$ cat src/rtl/sample_collector_if.sv
// Bus bundle for sample_collector: memory read port, sample stream out, control/status.
// Carries o_sum only when SAMPLE_COLLECTOR_SUM_EN is defined.
interface sample_collector_if #(
  parameter int DATA_WIDTH = 8,
  parameter int ADDR_WIDTH = 10,
  parameter int DEPTH      = 100
);
  localparam int SUM_WIDTH = DATA_WIDTH + $clog2(DEPTH) + 1;

  logic                  i_start;
  logic [ADDR_WIDTH-1:0] i_base_addr;
  logic [ADDR_WIDTH-1:0] o_addr;
  logic                  o_rd_en;
  logic [DATA_WIDTH-1:0] i_data;
  logic [DATA_WIDTH-1:0] o_data;
  logic                  o_valid;
  logic                  i_ready;
  logic                  o_busy;
  logic                  o_done;
  logic [1:0]            o_state;
`ifdef SAMPLE_COLLECTOR_SUM_EN
  logic [SUM_WIDTH-1:0]  o_sum;
`endif

  // Stream handshake: a sample moves when o_valid & i_ready are both high on a
  // rising edge; o_valid never drops and o_data never changes while i_ready is low.
  modport master (
    input  i_start, i_base_addr, i_data, i_ready,
    output o_addr, o_rd_en, o_data, o_valid, o_busy, o_done, o_state
`ifdef SAMPLE_COLLECTOR_SUM_EN
    , output o_sum
`endif
  );

  modport slave (
    output i_start, i_base_addr, i_data, i_ready,
    input  o_addr, o_rd_en, o_data, o_valid, o_busy, o_done, o_state
`ifdef SAMPLE_COLLECTOR_SUM_EN
    , input o_sum
`endif
  );
endinterface

$ cat src/rtl/sample_collector.sv
// Reads DEPTH strided words from a synchronous memory into a shift buffer, then streams them oldest-first.
// Optional running block sum on o_sum when SAMPLE_COLLECTOR_SUM_EN is defined.
module sample_collector #(
  parameter int DATA_WIDTH = 8,
  parameter int ADDR_WIDTH = 10,
  parameter int DEPTH      = 100,
  parameter int STRIDE     = 1
) (
  input  logic               i_clk,
  input  logic               i_rst,
  sample_collector_if.master bus
);
  localparam int IW = $clog2(DEPTH);
  localparam int CW = $clog2(DEPTH + 1);
  localparam logic [IW-1:0]         LAST_IDX = IW'(DEPTH - 1);
  localparam logic [CW-1:0]         FULL_CNT = CW'(DEPTH);
  localparam logic [ADDR_WIDTH-1:0] STEP     = ADDR_WIDTH'(STRIDE);
`ifdef SAMPLE_COLLECTOR_SUM_EN
  localparam int SUM_WIDTH = DATA_WIDTH + $clog2(DEPTH) + 1;
`endif

  typedef enum logic [1:0] {S_IDLE, S_FETCH, S_DRAIN, S_OUT} state_t;

  state_t                r_state;
  state_t                w_next;
  logic [ADDR_WIDTH-1:0] r_addr;
  logic                  r_rd_en;
  logic                  r_cap_en;
  logic [IW-1:0]         r_rd_cnt;
  logic [IW-1:0]         r_wr_cnt;
  logic [CW-1:0]         r_rem;
  logic                  r_valid;
  logic                  r_busy;
  logic                  r_done;
  logic [DATA_WIDTH-1:0] r_buf [DEPTH];
  logic                  w_accept;
  logic                  w_hs;
  logic                  w_last_hs;

  assign w_accept  = (r_state == S_IDLE) && bus.i_start;
  assign w_hs      = (r_state == S_OUT) && r_valid && bus.i_ready;
  assign w_last_hs = w_hs && (r_rem == CW'(1));

  always_ff @(posedge i_clk or negedge i_rst) begin
    if (!i_rst) r_state <= S_IDLE;
    else        r_state <= w_next;
  end

  always_comb begin
    w_next = r_state;
    case (r_state)
      S_IDLE:  if (bus.i_start) w_next = S_FETCH;
      S_FETCH: if (r_rd_cnt == LAST_IDX) w_next = S_DRAIN;
      S_DRAIN: w_next = S_OUT;
      S_OUT:   if (w_last_hs) w_next = S_IDLE;
      default: w_next = S_IDLE;
    endcase
  end

  // Control outputs are registered from the next state so they line up with the state itself.
  always_ff @(posedge i_clk or negedge i_rst) begin
    if (!i_rst) begin
      r_addr   <= '0;
      r_rd_en  <= 1'b0;
      r_cap_en <= 1'b0;
      r_rd_cnt <= '0;
      r_wr_cnt <= '0;
      r_rem    <= '0;
      r_valid  <= 1'b0;
      r_busy   <= 1'b0;
      r_done   <= 1'b0;
      for (int i = 0; i < DEPTH; i++) r_buf[i] <= '0;
    end else begin
      r_rd_en  <= (w_next == S_FETCH);
      r_valid  <= (w_next == S_OUT);
      r_busy   <= (w_next != S_IDLE);
      r_done   <= w_last_hs;
      // Read data returns one cycle after each strobe.
      r_cap_en <= r_rd_en;

      if (w_accept) begin
        r_addr   <= bus.i_base_addr;
        r_rd_cnt <= '0;
        r_wr_cnt <= '0;
      end else if (r_state == S_FETCH && w_next == S_FETCH) begin
        r_addr   <= r_addr + STEP;
        r_rd_cnt <= r_rd_cnt + 1'b1;
      end

      if (r_cap_en) begin
        r_buf[r_wr_cnt] <= bus.i_data;
        r_wr_cnt        <= r_wr_cnt + 1'b1;
      end

      if (r_state == S_DRAIN) begin
        r_rem <= FULL_CNT;
      end else if (w_hs) begin
        r_rem <= r_rem - 1'b1;
        for (int i = 0; i < DEPTH - 1; i++) r_buf[i] <= r_buf[i+1];
        r_buf[DEPTH-1] <= '0;
      end
    end
  end

`ifdef SAMPLE_COLLECTOR_SUM_EN
  logic [SUM_WIDTH-1:0] r_sum;

  always_ff @(posedge i_clk or negedge i_rst) begin
    if (!i_rst)        r_sum <= '0;
    else if (w_accept) r_sum <= '0;
    else if (r_cap_en) r_sum <= r_sum + SUM_WIDTH'(bus.i_data);
  end

  assign bus.o_sum = r_sum;
`endif

  assign bus.o_addr  = r_addr;
  assign bus.o_rd_en = r_rd_en;
  assign bus.o_data  = r_buf[0];
  assign bus.o_valid = r_valid;
  assign bus.o_busy  = r_busy;
  assign bus.o_done  = r_done;
  assign bus.o_state = r_state;
endmodule
$ cat src/flat_wrapper.sv
// flat-port wrapper written by rule: the top's interface ports become plain ports
module sample_collector_flat 
#(
  parameter int DATA_WIDTH = 8,
  parameter int ADDR_WIDTH = 10,
  parameter int DEPTH      = 100,
  parameter int STRIDE     = 1
)
  (i_clk, i_rst, bus_i_start, bus_i_base_addr, bus_i_data, bus_i_ready, bus_o_addr, bus_o_rd_en, bus_o_data, bus_o_valid, bus_o_busy, bus_o_done, bus_o_state);
  sample_collector_if #(.DATA_WIDTH(DATA_WIDTH), .ADDR_WIDTH(ADDR_WIDTH), .DEPTH(DEPTH)) bus_i ();
  input  logic i_clk;
  input  logic i_rst;
  input wire logic [$bits(bus_i.i_start)-1:0] bus_i_start;
  input wire logic [$bits(bus_i.i_base_addr)-1:0] bus_i_base_addr;
  input wire logic [$bits(bus_i.i_data)-1:0] bus_i_data;
  input wire logic [$bits(bus_i.i_ready)-1:0] bus_i_ready;
  output wire logic [$bits(bus_i.o_addr)-1:0] bus_o_addr;
  output wire logic [$bits(bus_i.o_rd_en)-1:0] bus_o_rd_en;
  output wire logic [$bits(bus_i.o_data)-1:0] bus_o_data;
  output wire logic [$bits(bus_i.o_valid)-1:0] bus_o_valid;
  output wire logic [$bits(bus_i.o_busy)-1:0] bus_o_busy;
  output wire logic [$bits(bus_i.o_done)-1:0] bus_o_done;
  output wire logic [$bits(bus_i.o_state)-1:0] bus_o_state;
  assign bus_i.i_start = bus_i_start;
  assign bus_i.i_base_addr = bus_i_base_addr;
  assign bus_i.i_data = bus_i_data;
  assign bus_i.i_ready = bus_i_ready;
  assign bus_o_addr = bus_i.o_addr;
  assign bus_o_rd_en = bus_i.o_rd_en;
  assign bus_o_data = bus_i.o_data;
  assign bus_o_valid = bus_i.o_valid;
  assign bus_o_busy = bus_i.o_busy;
  assign bus_o_done = bus_i.o_done;
  assign bus_o_state = bus_i.o_state;
  sample_collector #(.DATA_WIDTH(DATA_WIDTH), .ADDR_WIDTH(ADDR_WIDTH), .DEPTH(DEPTH), .STRIDE(STRIDE)) u_core (.i_clk(i_clk), .i_rst(i_rst), .bus(bus_i));
endmodule
$ cat config.mk
export PLATFORM = asap7
export DESIGN_NAME = sample_collector_flat
export DESIGN_NICKNAME = d
export VERILOG_FILES = /design/src/rtl/sample_collector_if.sv /design/src/rtl/sample_collector.sv /design/src/flat_wrapper.sv
export SDC_FILE = /design/constraint.sdc
export NUM_CORES = 2
export LEC_CHECK = 0
export BUFFER_PORTS_ARGS = -buffer_cell BUFx2_ASAP7_75t_R
export CORE_MARGIN = 1.2
export CORE_UTILIZATION = 55
export CORNER = TC
export DETAILED_ROUTE_END_ITERATION = 8
export PLACE_DENSITY = 0.73
export SLEW_MARGIN = 15
export SYNTH_ARGS = -nofsm -noshare
export SYNTH_HDL_FRONTEND = slang
export SYNTH_SLANG_ARGS = --single-unit
$ cat constraint.sdc
# times in ps, capacitances in fF
create_clock -name i_clk -period 605 [get_ports i_clk]
set_input_delay 121 -clock i_clk [delete_from_list [all_inputs] [get_ports i_clk]]
set_output_delay 121 -clock i_clk [all_outputs]
set_load 1 [all_outputs]
# Word level (Yosys, flattened, before mapping)
# Index checks and enable logic that the tools add are counted.
totals:
  ff_bits: 838
  word_cells: 153
  input_bits: 22
  out_inout_bits: 24
classes:
  eq_ne: 7
  n_mux: 18
  bitwise: 1
  addsub: 4
  reduce_logical: 11
  order_cmp: 2
ops:
  columns: ["cell", "count"]
  rows:
  - ["800-bit two-way mux", 3]
  - ["800-bit bitwise mux", 1]
  - ["8-bit demux with 7-bit select", 1]
  - ["7-bit two-way mux", 6]
  - ["10-bit two-way mux", 2]
  - ["7-bit by 1-bit adder with 7-bit output (second input constant)", 2]
  - ["10-bit by 1-bit adder with 10-bit output (second input constant)", 1]
  - ["8-bit greater-or-equal comparator (second input constant)", 1]
  - ["8-bit by 1-bit less-than comparator with 1-bit output (second input constant)", 1]
  - ["8-bit two-way mux", 1]
  - ["7-bit inverter with 8-bit output", 1]
  - ["2-bit one-hot mux with 4 select lines", 1]
  - ["2-bit nonzero test", 4]
  - ["7-bit by 1-bit == test with 1-bit output (second input constant)", 1]
  - ["7-bit == test (second input constant)", 1]
  - ["7-bit by 1-bit subtractor with 7-bit output (second input constant)", 1]
  - ["2-bit == test (second input constant)", 3]
  - ["1-bit logical AND", 6]
  - ["2-bit two-way mux", 3]
  - ["2-bit by 1-bit == test with 1-bit output (second input constant)", 2]
  - ["2-bit zero test", 1]

# Depth between registers and ports, before layout
logic_depth:
  depth_word: 10
  mapped_depth: 9
  ltp_nobuf: 5

# Worst setup path after synthesis
# No wires, ideal clock.
synth_timing:
  path_kind: "input to register"
  start: "input bus_i_ready"
  end: "register u_core.r_buf[552] (netlist name)"
  t_arrival_ps: 312.6
  setup_time_ps: 19.6
  t_required_ps: 585.4
  stages: 8
  setup_slack_ps: 272.7
  n_path_buf: 4
  path_cell_list: "INVx1 -> OR4x1 -> BUFx3 -> BUFx2 -> BUFx3 -> BUFx3 -> OAI22x1 -> AO21x1"
synth_via:
  elab_chain_len: 3
synth_lines:
  columns: ["item", "line_no", "rtl"]
  rows:
  - ["from (decl)", "flat_wrapper.sv:16", "input wire logic [$bits(bus_i.i_ready)-1:0] bus_i_ready;"]
  - ["1-bit logical AND", "sample_collector.sv:41", "assign w_hs = (r_state == S_OUT) && r_valid && bus.i_ready;"]
  - ["800-bit two-way mux", "sample_collector.sv:97", "end else if (w_hs) begin"]
  - ["800-bit two-way mux", "sample_collector.sv:95", "if (r_state == S_DRAIN) begin"]
  - ["to (signal, indexed assignment)", "sample_collector.sv:91", "r_buf[r_wr_cnt] <= bus.i_data;"]
  - ["to (decl)", "sample_collector.sv:35", "logic [DATA_WIDTH-1:0] r_buf [DEPTH];"]
# No other way between the ends.
# A chain may end at the register's enable or synchronous reset.

# Final worst setup path
layout_timing:
  start: "register u_core.r_state[1], in the netlist u_core.bus.o_state[1]"
  end: "register u_core.r_buf[756] (netlist name)"
layout_via:
  elab_chain_len: 5
  word_cells_on_any_way: 6
  classes_between: "2 x eq/ne; 2 x mux; 2 x reduce/logical"
layout_lines:
  columns: ["item", "line_no", "rtl"]
  rows:
  - ["from (decl)", "sample_collector.sv:24", "state_t r_state;"]
  - ["from (signal assigned)", "sample_collector.sv:46", "else r_state <= w_next;"]
  - ["2-bit == test", "sample_collector.sv:41", null]
  - ["1-bit logical AND (2 in series)", "sample_collector.sv:41", null]
  - ["800-bit two-way mux", "sample_collector.sv:97", null]
  - ["800-bit two-way mux *", "sample_collector.sv:95", null]
# Every way passes the cells marked *; elsewhere a longest branch is shown, timed or not.

==> results.cfg <==
[sta]
period_minus_slack_ps = 467
timing_max_transition_violations_final = 0
maxSlewHeadroom = 0.241
final.setup.tns_ps = 0
maximum_clock_skew_at_final_layout_ps = 13.1
final-setup-viol-count = 0
setup_slack_ps = 138
clock.fmax_mhz = 2140
fin_crit_sh = 0.771
worst_pin_slew_ps = 243
hold_ws_ps = 24.9
rsz0062_at_grt = false
report.final.hold_viol_count = 0

[critical_path]
critPathRequiredTime_ps = 684
critPathArrivalTime_ps = 546
worst_setup_path_start_kind = flop
setup.worst_path.class = flop to flop
setup.worst_path.end_class = flop
critical_path.max_fanout = 61

[placement]
place.port_buffers = 45
gpl.final_weighted_congestion = 0.575
post-place-cells = 4114
detailedPlace.worstSlack_ps = 148
post_detail_place_hpwl_um = 7510

[floorplanning]
rows = 118
die_area_sq_um = 1190
floorplan.die.width_um = 34.5
num_ports = 46
initial_utilization = 0.556
core-area_sq_um = 1020
die_h_um = 34.5

[grt]
grt_overflow = 0
global_route_wire_length_before_repair_um = 18300
number_of_global_route_vias_before_repair = 32362
largest_net_degree_at_the_start_of_global_routing = 131
grt_usage = 0.115

[synthesis]
synth_simple_gate_area_frac = 0.0343
largest_family_of_logic_cells_by_synthesized_area = compound AO/OA/AOI/OAI gates
ys_warn_count = 1
ys_dominant_reg_cell = DFFASRHQNx1_ASAP7_75t_R
yosys.area.top_type = DFFASRHQNx1_ASAP7_75t_R
synth_cell_types = 32
xor_xnor_portion_of_the_synthesized_cell_area = 0.00198
synth-seq-area-share = 0.560
synth_adder_area_share = 0
synthesis.area_per_instance_sq_um = 0.177
syn_area_sq_um = 567
ys_async_sr_fraction = 1.00
synth.cells.most_frequent = 903 x AO21x1_ASAP7_75t_R, 838 x DFFASRHQNx1_ASAP7_75t_R, 773 x OAI22x1_ASAP7_75t_R
portion_of_synthesized_cell_area_occupied_by_the_leading_cell_type = 0.560
synth.most_common_cell = AO21x1_ASAP7_75t_R
synth_compound_area_frac = 0.350
synthesis.instances = 3205
ys_ff_latch = 838
synth.top_cells.by_area = DFFASRHQNx1_ASAP7_75t_R 56%, OAI22x1_ASAP7_75t_R 20%, AO21x1_ASAP7_75t_R 14%

[route]
routedWlPerCell_um = 2.78
num_vias = 37367
ant_nets = 0
dr_wl_m4_um = 1330
post-route-drc-count = 0
detail_route.wirelength.m2_um = 4240
detailedRoute.firstIterationViolations = 1194
drt_first_pass_iters = 6
postRouteWirelength_um = 11700
m3RoutedLength_um = 5900
vias_per_cell = 8.90

[final_layout]
finalNetCount = 3892
post_layout_nonfiller_instances = 4198
p_r_area_growth_vs_syn_pct = 9.26
drive_gt1_frac = 0.0682
n_antenna_cell = 0
utilization = 0.607

[power_and_ir_drop]
internal_power_w = 0.00333
share_clk_of_total_power = 0.236
total_switching_power_w = 0.00177
ir_drop_mv = 4.03
combinational_power_share = 0.272
leak_pwr_nw = 384
cellPowerDensity_nw_per_um2 = 8220
seqPwrFrac = 0.492
netSwitchingFraction = 0.347

[clocking]
htree_levels = 2
clock_slew_seen_by_the_registers_of_the_worst_setup_and_hold_paths_ps = 17
worst_skew_pair.late_latency_ps = 106
cts_setup_buffers = 0
clock-sinks = 838
max-clock-path-buffers = 3
cts_hold_repair.buffers = 0
cts_tree = done
post_cts_resize_count = 0
cts-buffers-inserted = 46
clock_tree.root_cell = BUFx8_ASAP7_75t_R

[worst_hold_path]
worst_hold_path_type = input pin to asynchronous set/reset pin

[outcome]
run_status = completed

[flow_run]
maxCapViolations = 0
## critical path, cell delays in order, from the launching register on
cell	delay, ps
DFFASRHQNx1_ASAP7_75t_R	85
OR4x2_ASAP7_75t_R	85
BUFx10_ASAP7_75t_R	65
AND3x1_ASAP7_75t_R	74
AO21x1_ASAP7_75t_R	28
## routing by layer
layer  vias up  GRT usage  share of wire
M1       12466          -              -
M2       22014      0.304           0.36
M3        2747      0.232           0.51
M4         140     0.0190           0.11
M5           0     0.0146          0.016
M6           0          0              0
M7           -          0              0
## cells in the final DEF, fill, tap and decap left out, drive strengths merged, types with 9 or more instances in the layout
cell type / count
AO21: 903
DFFASRHQN: 838
TIEHI: 838
OAI22: 773
BUF: 209
AND3: 118
INV: 62
OA211: 21
NOR2: 20
NAND2: 19
AND4: 16
AOI21: 15
OR3: 13
OR2: 10
AO221: 9
## state kept, by name, indices dropped and copies added (netlist names), 2 cells and up
name	count
u_core.r_wr_cnt	7
u_core.bus.o_state	2
u_core.bus.o_addr	10
u_core.bus.o_data	8
u_core.r_rd_cnt	7
u_core.r_buf	792
u_core.r_rem	7
## kinds of logic after synthesis
kind of cell / count (synthesis)
xor gates and xnor gates: 7
buffers and inverters: 412
AOI/OAI and AO/OA: 1733
DFF: 838
and+or+nand+nor: 214
other: 1
## through the flow
step	area, sq um	total power [W]
finish	620	0.00509
global route	620	0.00524
CTS	618	0.00508
detailed placement	599	0.00390
global placement	599	0.00388
floorplan	604	0.00373
## final cells by class
type / count / area (sq um)
clock inverters: 5 / 0.729
clock buffers: 75 / 18.4
fillers: 5016 / 401
flip-flops and latches: 838 / 318
inverters: 58 / 2.60
multi-input cells: 1954 / 219
repair buffers: 134 / 15.5
well taps: 296 / 8.63
tie cells: 838 / 36.7
## path summary, 6_finish.rpt
path / depth (start not counted) / slack (ps) / end / startpoint
min in group i_clk: 3 / 37 / u_core.bus.o_addr[1] / bus_i_base_addr[1]
setup reg to reg: 4 / 138 / u_core.r_buf[756] / u_core.bus.o_state[1]
hold reg to reg: 1 / 50 / u_core.r_cap_en / u_core.bus.o_rd_en
setup / recovery: 4 / 138 / u_core.r_buf[756] / u_core.bus.o_state[1]
max in group asynchronous: 3 / 368 / u_core.r_rem[6] / i_rst
hold / removal: 1 / 25 / u_core.r_buf[265] / i_rst
## power by group through the flow
stage / sequential [W] / clock (W) / combinational, W
floorplan: 0.00245 / 0 / 0.00128
global placement: 0.00253 / 0 / 0.00135
detailed placement: 0.00253 / 0 / 0.00137
CTS: 0.00250 / 0.00120 / 0.00138
global route: 0.00253 / 0.00125 / 0.00145
finish: 0.00251 / 0.00120 / 0.00139
No activity file was read; power rests on OpenSTA's default activity.
